### src/rtl/idex_pipeline.sv
// idex_pipeline: ID/EX pipeline register with load-use hazard detection, bubble insertion
// and a saturating count of the load-use bubbles it inserts.
module idex_pipeline #(
    parameter int DATA_W = 32,
    parameter int CNT_W  = 16
) (
    input  logic              clk,
    input  logic              rst,
    input  logic              Hold,
    input  logic              Flush,
    input  logic [4:0]        IFIDRs,
    input  logic [4:0]        IFIDRt,
    input  logic [4:0]        IFIDRd,
    input  logic [DATA_W-1:0] ReadData1,
    input  logic [DATA_W-1:0] ReadData2,
    input  logic [DATA_W-1:0] SignExtImm,
    input  logic [5:0]        Funct,
    input  logic              RegWrite,
    input  logic              MemtoReg,
    input  logic              MemRead,
    input  logic              MemWrite,
    input  logic              Branch,
    input  logic              ALUSrc,
    input  logic              RegDst,
    input  logic [1:0]        ALUOp,
    output logic [4:0]        IDEXRs,
    output logic [4:0]        IDEXRt,
    output logic [4:0]        IDEXRd,
    output logic [DATA_W-1:0] IDEXData1,
    output logic [DATA_W-1:0] IDEXData2,
    output logic [DATA_W-1:0] IDEXImm,
    output logic [5:0]        IDEXFunct,
    output logic [1:0]        IDEXALUOp,
    output logic              IDEXRegWrite,
    output logic              IDEXMemtoReg,
    output logic              IDEXMemRead,
    output logic              IDEXMemWrite,
    output logic              IDEXBranch,
    output logic              IDEXALUSrc,
    output logic              IDEXRegDst,
    output logic              IDEXValid,
    output logic              PCWrite,
    output logic              IFIDWrite,
    output logic [CNT_W-1:0]  StallCount
);
    logic w_load_use;
    logic w_stall;
    logic w_bubble;

    assign w_load_use = !rst && IDEXMemRead && IDEXValid && (IDEXRt != 5'd0) &&
                        (IDEXRt == IFIDRs || IDEXRt == IFIDRt);
    // A coincident flush already squashes the dependent instruction, so no stall is needed.
    assign w_stall    = w_load_use && !Flush;
    assign w_bubble   = Flush || w_load_use;
    assign PCWrite    = !Hold && !w_stall;
    assign IFIDWrite  = !Hold && !w_stall;

    always_ff @(posedge clk or posedge rst) begin
        if (rst) begin
            IDEXRs       <= '0;
            IDEXRt       <= '0;
            IDEXRd       <= '0;
            IDEXData1    <= '0;
            IDEXData2    <= '0;
            IDEXImm      <= '0;
            IDEXFunct    <= '0;
            IDEXALUOp    <= '0;
            IDEXRegWrite <= 1'b0;
            IDEXMemtoReg <= 1'b0;
            IDEXMemRead  <= 1'b0;
            IDEXMemWrite <= 1'b0;
            IDEXBranch   <= 1'b0;
            IDEXALUSrc   <= 1'b0;
            IDEXRegDst   <= 1'b0;
            IDEXValid    <= 1'b0;
            StallCount   <= '0;
        end else if (!Hold) begin
            IDEXRs       <= w_bubble ? 5'd0 : IFIDRs;
            IDEXRt       <= w_bubble ? 5'd0 : IFIDRt;
            IDEXRd       <= w_bubble ? 5'd0 : IFIDRd;
            IDEXData1    <= w_bubble ? '0 : ReadData1;
            IDEXData2    <= w_bubble ? '0 : ReadData2;
            IDEXImm      <= w_bubble ? '0 : SignExtImm;
            IDEXFunct    <= w_bubble ? 6'd0 : Funct;
            IDEXALUOp    <= w_bubble ? 2'd0 : ALUOp;
            IDEXRegWrite <= !w_bubble && RegWrite;
            IDEXMemtoReg <= !w_bubble && MemtoReg;
            IDEXMemRead  <= !w_bubble && MemRead;
            IDEXMemWrite <= !w_bubble && MemWrite;
            IDEXBranch   <= !w_bubble && Branch;
            IDEXALUSrc   <= !w_bubble && ALUSrc;
            IDEXRegDst   <= !w_bubble && RegDst;
            IDEXValid    <= !w_bubble;
            if (w_stall && StallCount != {CNT_W{1'b1}})
                StallCount <= StallCount + 1'b1;
        end
    end
endmodule
### config.mk
export PLATFORM = ihp-sg13g2
export DESIGN_NAME = idex_pipeline
export DESIGN_NICKNAME = d
export VERILOG_FILES = /design/src/rtl/idex_pipeline.sv
export SDC_FILE = /design/constraint.sdc
export NUM_CORES = 1
export LEC_CHECK = 0
export BUFFER_PORTS_ARGS = -buffer_cell sg13g2_buf_2
export CAP_MARGIN = 20
export CORE_ASPECT_RATIO = 0.5
export CORE_MARGIN = 35
export CORE_UTILIZATION = 53
export DETAILED_ROUTE_END_ITERATION = 8
export PLACE_DENSITY = 0.85
export SYNTH_ARGS = -nofsm -noshare
export SYNTH_HDL_FRONTEND = slang
export SYNTH_SLANG_ARGS = --single-unit
export TNS_END_PERCENT = 1
### constraint.sdc
create_clock -name clk -period 5.9 [get_ports clk]
set_input_delay 0.885 -clock clk [delete_from_list [all_inputs] [get_ports clk]]
set_output_delay 0.885 -clock clk [all_outputs]
set_load 0.005 [all_outputs]
Word level (Yosys, flattened, before mapping)
Cells that the tools add are included.

word-level totals
  register bits = 143
  bits of input ports = 130
  output and inout bits = 145
  logic and storage cells = 53

operators by class
  eq/ne operators = 3
  add/subtract/negate cells = 1
  bitwise logic cells = 1
  mux-type cells = 8
  reduce and logical (&&, ||, !) cells = 23

operator list
  cell                                            number
  2-to-1 mux 32 bit                               3
  adder 16 x 1 -> 16 bit (second input constant)  1
  inequality test 16 bit (second input constant)  1
  2-to-1 mux 5 bit                                3
  logical AND 1 bit                               14
  == test 5 bit                                   2
  2-to-1 mux 6 bit                                1
  logical NOT 1 bit                               5
  nonzero test 5 bit                              1
  logical OR 1 bit                                2
  2-to-1 mux 2 bit                                1
  AND reduction 2 bit                             1
  NOT 1 bit                                       1

Longest topological paths before layout
Gate-level depths: netlist (run 1).

  depth in word-level cells = 8
  depth in mapped cells = 9
  gate-level depth less buffers = 5

Worst setup path before layout (run 1)
Ideal clock, no wire load.

  kind = input -> output
  start point = in IFIDRs[0]
  end point = out PCWrite
  data arrival time = 1.624 ns
  buffers on the path = 3
  slack = 3.391 ns
  stages on the path = 8
  required time = 5.015 ns
  path through = xor2_1 -> nor3_1 -> a22oi_1 -> buf_4 -> buf_1 -> nor3_1 -> nor2_1 -> buf_1

between the ends
  cells in the longest elaborated chain, start to end = 6

ends and longest elaborated chain
  element            RTL line  text
  from (decl)        11        input logic [4:0] IFIDRs,
  == test 5 bit      51        (IDEXRt == IFIDRs || IDEXRt == IFIDRt);
  logical OR 1 bit   51
  logical AND 1 bit  50        assign w_load_use = !rst && IDEXMemRead && IDEXValid && (IDEXRt != 5'd0) &&
  logical AND 1 bit  53        assign w_stall = w_load_use && !Flush;
  logical NOT 1 bit  --
  logical AND 1 bit  --
  to (decl)          42        output logic PCWrite,

No other way between the ends.

Worst setup path in the final report (run 1)
  start point = in IFIDRs[4]
  end point = reg IDEXData1[20]

between the ends
  cells in the longest elaborated chain, start to end = 5

ends and longest elaborated chain
  element               RTL line  text
  == test 5 bit         51
  logical OR 1 bit      51
  logical AND 1 bit     50
  logical OR 1 bit      54        assign w_bubble = Flush || w_load_use;
  2-to-1 mux 32 bit     81        IDEXData1 <= w_bubble ? '0 : ReadData1;
  to (signal assigned)  81
  to (decl)             29        output logic [DATA_W-1:0] IDEXData1,

No other way between the ends.
A chain may end at the register's enable or synchronous reset.

==> flow_summary.toml, run 1 <==
[outcome]
status = "finished with violations"
violations = "max-fanout violations"

[synthesis]
ys.flop_type = "dfrbpq_1"
yosys_warnings = 1
yosys.area.top_type = "dfrbpq_1"
ys_seq_elements = 143
synthesis.area_sq_um = 11100
postSynthAreaPerCell_sq_um = 17.4
synthCells = 640
yosysUniqueCellTypes = 27
netlist_top_cells_area = "dfrbpq_1, o21ai_1, nand2_1, inv_1, xor2_1"
synth_fp_nets = 770
yosysTopAreaCellShare_pct = 63.0
ys_seq_area_share_pct = 63.0

[global_routing]
grt_max_degree = 17
grt_overflow = 0
grt_first_pass_wirelength_um = 46100
grt_pass1_vias = 5691
antenna_found_initial = 0
grt_usage_pct = 8.73

[finish]
areaGrowthSynthToFinish_pct = 37.6
drive_gt1_share_pct = 32.5
final_cell_mix = "buf_2, inv_1, dfrbpq_1"
diodes = 0
fin_nets = 1126
fin_cells = 1009
final_common_cell = "buf_2"

[sta]
maxSlewViolCount = 0
rsz0062_at_grt = "false"
period_needed_ps = 2570
hold_viol = 0
min_period_over_period_pct = 43.6
worstMarginPinSlew_ps = 451
setup-tns-final_ps = 0
relSlewSlack_pct = 82.0
drv_fanout = 1
max_freq_ghz = 0.388
setup_viol = 0
clock_skew_ps = 6.18

[drt]
drc = 0
dr.pass1.iters = 4
wl_um = 32200
vias = 5783
wire_per_inst_um = 32.0
drt-initial-drc-count = 413
drtAntennaViolNets = 0
viasPerCell = 5.73

[cts]
postCtsSetupBuffers = 0
htree_levels = 5
worst_setup_hold_path_clk_slew_ps = 20
clk_path_buf_depth = 3
cts_resized = 0
clk-insertion-delay-late_ps = 360
clkSinkCount = 143
numCtsBuffers = 49
ctsHoldBuffers = 0
cts_tree = "built"
clockRootBuffer = "buf_8"

[power]
vdd_ir_drop_max_mv = 2.25
power_per_cell_area_nw_per_um2 = 180
leakage_nw = 426

[floorplan]
die_w_um = 275
dieArea_sq_um = 47400
die_h_um = 172
initial_core_util_pct = 55.3
core_sq_um = 20100
io_pins = 275
nWellTaps = 0
rows = 26

[worst_setup_path]
path_cells = "buf_2 > xor2_1 > nor3_1 > a22oi_1 > o21ai_1 > buf_1 > buf_1 > buf_1 > buf_1 > buf_1 > o21ai_1"
path_max_fanout = 8
startpoint_type = "input pin"
cpPeakStageDelay_ps = 360
reg2reg_to = "IDEXData1[20]"
path_class = "in -> reg"
crit_arrival_ps = 2810
r2r-start = "IDEXRt[4]"
critPathRequiredTime_ps = 6130
slowest_stage = "o21ai_1"
rrSetupSlack_ps = 3630
cp-end-kind = "register"
cp_common_cell = "buf_1"
rr_worst_depth = 10

[worst_hold_path]
hold_class = "reg -> reg"
hold_depth = 2
min_from = "IDEXData2[4]"
whs_endpoint = "IDEXData2[4]"

[place]
dp.cells = 945
io_buffer_count = 274
dp_hpwl_um = 26500
gp_congestion = 0.542

[run]
cap_violations = 0
==> synth_stat cells (2+ instances only) <==
cell and n:
nand4_1 7, buf_4 2, and2_1 5, xnor2_1 9
nand2b_1 2, inv_1 129, nor2_1 4, nand3b_1 8
nand2_1 135, buf_1 17, buf_8 5, nor4_1 4
nor4_2 2, buf_2 9, o21ai_1 127, a21o_1 2
and4_2 2, nor3_1 6, dfrbpq_1 143, xor2_1 13
mux2_1 3
==> sequential cells by signal, indices dropped and copies added, names as in the netlist <==
signal / cells
IDEXALUOp: 2
IDEXALUSrc: 1
IDEXBranch: 1
IDEXData1: 32
IDEXData2: 32
IDEXFunct: 6
IDEXImm: 32
IDEXMemRead: 1
IDEXMemWrite: 1
IDEXMemtoReg: 1
IDEXRd: 5
IDEXRegDst: 1
IDEXRegWrite: 1
IDEXRs: 5
IDEXRt: 5
IDEXValid: 1
StallCount: 16
==> per-stage QoR <==
| step | hold slack (ps) | util (%) | cell area, sq um | setup slack [ps] | power (mW) |
|---|---|---|---|---|---|
| after floorplan | 270 | - | 11100 | 2370 | 1.50 |
| after global placement | 276 | 68.2 | 13700 | 3090 | 1.60 |
| after detailed placement | 280 | 68.2 | 13700 | 3000 | 1.60 |
| after CTS | 288 | 76.1 | 15300 | 3370 | 2.76 |
| after global routing | 295 | 76.1 | 15300 | 3170 | 2.83 |
| final | 286 | 76.1 | 15300 | 3330 | 2.75 |
==> logic make-up (layout without fill, tap and decap cells) <==
| group | Yosys count | after routing | synth area share [%] |
|---|---|---|---|
| buffers and inverters | 162 | 531 | 9.49 |
| XOR/XNOR | 22 | 22 | 2.87 |
| AND/OR/NAND/NOR | 179 | 179 | 13.3 |
| multiplexers | 3 | 3 | 0.490 |
| flip-flops | 143 | 143 | 63.0 |
| AO/OA/AOI/OAI | 131 | 131 | 10.8 |
==> final cells by class <==
cell class,instances,area [sq um]
Clock inverter,15,81.6
Clock buffer,49,1500
Multi-Input combinational cell,335,3050
Fill cell,847,4800
Inverter,129,702
Sequential cell,143,7010
Timing Repair Buffer,338,2950
==> worst max path at each step <==
stage | startpoint | end | cells after the start
after floorplan | rst | IDEXALUOp[0] | 1
after CTS | IFIDRs[4] | IDEXData1[20] | 11
after global placement | IFIDRs[4] | IDEXData1[18] | 11
after detailed placement | IFIDRs[4] | IDEXData1[20] | 11
final | IFIDRs[4] | IDEXData1[20] | 11
after global routing | IFIDRs[4] | IDEXData1[25] | 11
==> worst max-delay path: cells and delay by family <==
kind                      cells  cell delay (ps)
AOI/OAI and AO/OA             3              610
and+or+nand+nor               1              140
xor gates and xnor gates      1              120
buffers and inverters         6             1070
==> routing by layer <==
metal	wire, um	track usage, %	up-vias	part of all wire, %
Metal5	19	0	-	0.059
Metal4	1450	0.222	2	4.5
Metal3	10000	10.0	199	31
Metal2	20800	26.9	2738	64
Metal1	-	-	2844	-
==> report_power, final <==
part | switching [mW] | internal [mW]
combinational | 0.0972 | 0.0828
sequential | 0.0246 | 1.39
clock | 0.345 | 0.810
Power figures use the tool's default switching activity.
==> inputs of run 2 (changes only) <==
--- a/config.mk
+++ b/config.mk
@@ -9,9 +9,9 @@
 export CAP_MARGIN = 20
 export CORE_ASPECT_RATIO = 0.5
 export CORE_MARGIN = 35
-export CORE_UTILIZATION = 53
+export CORE_UTILIZATION = 49
 export DETAILED_ROUTE_END_ITERATION = 8
-export PLACE_DENSITY = 0.85
+export PLACE_DENSITY = 0.8
 export SYNTH_ARGS = -nofsm -noshare
 export SYNTH_HDL_FRONTEND = slang
 export SYNTH_SLANG_ARGS = --single-unit
==> constraint.sdc (replaced) <==
create_clock -name clk -period 2.55 [get_ports clk]
set_input_delay 0.3825 -clock clk [delete_from_list [all_inputs] [get_ports clk]]
set_output_delay 0.3825 -clock clk [all_outputs]
set_load 0.005 [all_outputs]
==> run 2 against run 1 <==
Net effect:
- register-to-register slack lost 2800 ps
- first-iteration DRC count is 21% lower
- sequential power rose by 130%
- routed wire length rose by 2.1%
- clock power rose by 130%
- via count fell by 1.9%
- cell area is 0.37% higher
- count of clock-buffer cells in the layout is the same
- the flow still finishes with violations (max-fanout violations)
- die area grew 5.4%
- sequential share of layout area down 0.17 points
- critical endpoint is now IDEXData1[26]
==> flow_summary.toml, run 2 (synthesized netlist as in run 1, its figures left out) <==
[worst_setup_path]
crit_arrival_ps = 1960
critPathRequiredTime_ps = 2780
rr_worst_depth = 8
path_max_fanout = 8
path_class = "reg -> reg"
cpLargestDelayFamily = "compound AO/OA/AOI/OAI gates"
cp-end-kind = "register"
slowest_stage = "o21ai_1"
cpPeakStageDelay_ps = 360
path_cells = "xor2_1 > nor3_1 > a22oi_1 > o21ai_1 > buf_2 > buf_1 > buf_1 > o21ai_1"
startpoint_type = "register"
crit_buf_inv = 3
cp.depth = 8

[drt]
drtAntennaViolNets = 0
metal3_length_um = 9990
dr.pass1.iters = 4
vias = 5673
viasPerCell = 5.58
wl_metal2_um = 21900
wire_per_inst_um = 32.4
drc = 0
wl_um = 32900
drt-initial-drc-count = 326
metal4_length_um = 998

[global_routing]
grt_pass1_vias = 5571
antenna_found_initial = 0
grt_max_degree = 17
grt_first_pass_wirelength_um = 46400
grt_usage_pct = 8.36
grt_overflow = 0

[cts]
clk_path_buf_depth = 3
cts_resized = 0
clk-insertion-delay-late_ps = 360
numCtsBuffers = 49
clockRootBuffer = "buf_8"
htree_levels = 5
ctsHoldBuffers = 0
cts_tree = "built"
clkSinkCount = 143
worst_setup_hold_path_clk_slew_ps = 30
postCtsSetupBuffers = 0

[floorplan]
die_w_um = 283
core_sq_um = 21700
io_pins = 275
rows = 27
dieArea_sq_um = 49900
initial_core_util_pct = 51.2
nWellTaps = 0
die_h_um = 176

[outcome]
status = "finished with violations"
violations = "max-fanout violations"

[place]
gp_congestion = 0.519
dp_hpwl_um = 27300
placed_area_sq_um = 13800
post-place-ws_ps = 646
io_buffer_count = 274

[sta]
setup-tns-final_ps = 0
max_freq_ghz = 0.579
maxSlewViolCount = 0
rsz0062_at_grt = "false"
drv_fanout = 1
min_period_over_period_pct = 67.8
hold_viol = 0
worstMarginPinSlew_ps = 389
clock_skew_ps = 5.71
relSlewSlack_pct = 84.5
setup_ws_ps = 822
setup_viol = 0
period_needed_ps = 1730

[finish]
final_common_cell = "buf_2"
utilization_pct = 70.7
drive_gt1_share_pct = 32.6
fin_nets = 1133
largestRegisters = "IDEXData1: 32 flops, IDEXData2: 32 flops, IDEXImm: 32 flops"
final_cell_mix = "buf_2, dfrbpq_1, inv_1"
fin_area_sq_um = 15400
diodes = 0
areaGrowthSynthToFinish_pct = 38.2

[power]
vdd_ir_drop_max_mv = 5.85
power_per_cell_area_nw_per_um2 = 414
leakage_nw = 520

[run]
cap_violations = 0

[worst_hold_path]
hold_class = "in -> reg"
hold_depth = 3
## run 2: metal layers
| layer | up-vias | GRT usage, % | share of wire (%) |
|---|---|---|---|
| Metal1 | 2859 | - | - |
| Metal2 | 2655 | 25.8 | 67 |
| Metal3 | 157 | 9.18 | 30 |
| Metal4 | 2 | 0.333 | 3.0 |
| Metal5 | - | 0 | 0 |
## run 2: worst paths after layout
kind                                 endpoint     startpoint  slack, ps
min in group asynchronous       IDEXData2[31]            rst        480
worst min register to register     IDEXImm[7]     IDEXImm[7]        280
worst max register to register  IDEXData1[26]      IDEXRt[0]        820
worst min-delay path            IDEXData1[17]  ReadData1[17]        190
max in group asynchronous          IDEXImm[7]            rst       1470
worst max-delay path            IDEXData1[26]      IDEXRt[0]        820
## run 2: power breakdown
group / switching [mW] / total, mW / internal, mW
clock: 0.796 / 2.67 / 1.87
sequential: 0.0569 / 3.27 / 3.21
combinational: 0.227 / 0.421 / 0.194
## run 2: layout make-up
| type | instances | area (sq um) |
|---|---|---|
| clock buffer | 49 | 1500 |
| inverter | 129 | 704 |
| fill | 982 | 6350 |
| sequential | 143 | 7010 |
| multi-input combinational | 335 | 3050 |
| timing repair buffer | 345 | 3000 |
| clock inverter | 15 | 81.6 |
## run 2: stage by stage
step	power (mW)	hold WS [ps]	cells
global route	6.55	169	1016
detailed placement	3.72	280	952
finish	6.36	194	1016
floorplan	3.45	270	640
global placement	3.70	275	951
CTS	6.39	173	1016
## run 2: tightest hold or removal path: stages
cell	delay, ps
buf_2	60
inv_1	30
o21ai_1	50
==> inputs of run 3 (changes only) <==
==> constraint.sdc (replaced) <==
create_clock -name clk -period 1.6 [get_ports clk]
set_input_delay 0.24 -clock clk [delete_from_list [all_inputs] [get_ports clk]]
set_output_delay 0.24 -clock clk [all_outputs]
set_load 0.005 [all_outputs]
==> run 3 against run 2 <==
Net effect:
- the run still ends with max-fanout violations unresolved
- clock power rose by 60%
- first-iteration DRC count rose by 3.7%
- power rose by 60%
- via count rose by 0.18%
- final cell count rose by 1.5%
- critical endpoint is now IFIDWrite
==> flow_summary.toml, run 3 (synthesized netlist as in run 1, its figures left out) <==
[global_routing]
use_metal2_pct = 25.1
grt.metal3_usage_pct = 9.25
grt_usage_pct = 8.27
grt_first_pass_wirelength_um = 45800
grtUsagemetal4_pct = 0.503
grt_pass1_vias = 5541
grt_max_degree = 17
grt_overflow = 0
antenna_found_initial = 0
grt-busiest-layer = "Metal2"

[floorplan]
core_sq_um = 21700
die_h_um = 176
nWellTaps = 0
dieArea_sq_um = 49900
initial_core_util_pct = 51.2
die_w_um = 283
rows = 27
io_pins = 275

[finish]
final_cell_mix = "buf_2, inv_1, dfrbpq_1"
fin_nets = 1148
regArea_sq_um = 7010
final_common_cell = "buf_2"
drive_gt1_share_pct = 34.2
fill_cells = 983
areaGrowthSynthToFinish_pct = 40.1
largestRegisters = "IDEXData1: 32 flops, IDEXData2: 32 flops, IDEXImm: 32 flops"
diodes = 0
multiInputGateArea_sq_um = 3080

[worst_setup_path]
crit_arrival_ps = 1330
path_class = "reg -> out"
rrSetupSlack_ps = 100
reg2reg_to = "StallCount[8]"
startpoint_type = "register"
critPathRequiredTime_ps = 1360
slowest_stage = "a21o_1"
rr_worst_depth = 9
cpPeakStageDelay_ps = 220
cp-end-kind = "primary output"
path_max_fanout = 5
r2r-start = "IDEXRt[1]"
path_cells = "buf_1 > nor4_1 > a21o_1 > nor3_2 > nor2_1 > buf_2"

[cts]
clk_path_buf_depth = 3
worst_setup_hold_path_clk_slew_ps = 30
clockRootBuffer = "buf_8"
htree_levels = 5
cts_tree = "built"
ctsHoldBuffers = 0
numCtsBuffers = 49
clkSinkCount = 143
clk-insertion-delay-late_ps = 370

[drt]
wl_um = 32800
drt-initial-drc-count = 338
viasPerCell = 5.51
vias = 5683
wire_per_inst_um = 31.9
drtAntennaViolNets = 0
dr.pass1.iters = 4
drc = 0

[sta]
hold_viol = 0
max_freq_ghz = 0.638
setup_viol = 0
clock_skew_ps = 9.00
period_needed_ps = 1570
min_period_over_period_pct = 98.0
timing.hold.ws_ps = 47.7
setup_ws_ps = 32.4
maxSlewViolCount = 0
worstMarginPinSlew_ps = 357
drv_fanout = 1
relSlewSlack_pct = 85.8

[power]
leakage_nw = 507
vdd_ir_drop_max_mv = 16.4
power_per_cell_area_nw_per_um2 = 655

[outcome]
status = "finished with violations"
violations = "max-fanout violations"

[worst_hold_path]
whs_endpoint = "IDEXImm[9]"
hold_class = "in -> reg"
hold_depth = 3
min_from = "SignExtImm[9]"

[place]
post-place-ws_ps = 128
io_buffer_count = 274
gp_congestion = 0.527
dp_hpwl_um = 26700

[run]
cap_violations = 0
==> run 3: changes by cell type in the layout (fill, tap and decap cells not counted), moves of 3 or more <==
| cell | delta |
|---|---|
| buf_2 | +10 |
| dfrbpq_2 | +5 |
| buf_8 | +3 |
| nor3_2 | +3 |
| dfrbpq_1 | -5 |
| nor3_1 | -3 |
==> run 3: what timing repair did <==
action                     4_1_cts  5_1_grt
setup endpoints to repair        2        2
pin swaps                        0        5
setup buffers                    0        7
resized for setup                5        5
==> run 3: per-stage QoR <==
stage	total power, mW	cell area, sq um	setup TNS (ps)	util (%)	std cells
after detailed placement	5.93	13900	0	64.0	960
after global routing	10.5	15600	-277	71.7	1031
after floorplan	5.48	11100	0	-	640
after CTS	10.2	15500	0	71.4	1024
after global placement	5.91	13900	0	64.0	960
final	10.2	15600	0	71.7	1031
==> run 3: worst max path at each step <==
stage	from	to	slack, ps	cells after the start
after floorplan	StallCount[1]	StallCount[14]	330	6
after global placement	IFIDRs[0]	IDEXData1[20]	160	9
after detailed placement	IFIDRs[0]	IDEXData1[8]	130	9
after CTS	IDEXRt[0]	PCWrite	6	7
after global routing	IDEXRt[3]	PCWrite	-80	7
final	IDEXRt[1]	IFIDWrite	30	6
==> run 3: final cells by class <==
type                            count  area share, %
Inverter                          129           4.55
Sequential cell                   143           45.1
Multi-Input combinational cell    335           19.8
Timing Repair Buffer              360           20.4
Clock inverter                     15          0.524
Clock buffer                       49           9.66
==> run 3: routing by layer <==
layer / wire, um / share of wire, % / up-vias
Metal1: - / - / 2883
Metal2: 21200 / 65 / 2643
Metal3: 10100 / 31 / 157
Metal4: 1550 / 4.7 / 0
Metal5: 0 / 0 / -
==> run 3: critical path, delay by kind of cell (launching register included) <==
family	cells	cell delay (ps)
AOI/OAI and AO/OA	1	220
buffers and inverters	2	210
DFF	1	210
and+or+nand+nor	3	310
==> run 3: power breakdown <==
part | switching (mW) | total [mW] | internal, mW
Clock | 1.29 | 4.28 | 2.99
Sequential | 0.0893 | 5.22 | 5.13
Combinational | 0.370 | 0.696 | 0.326
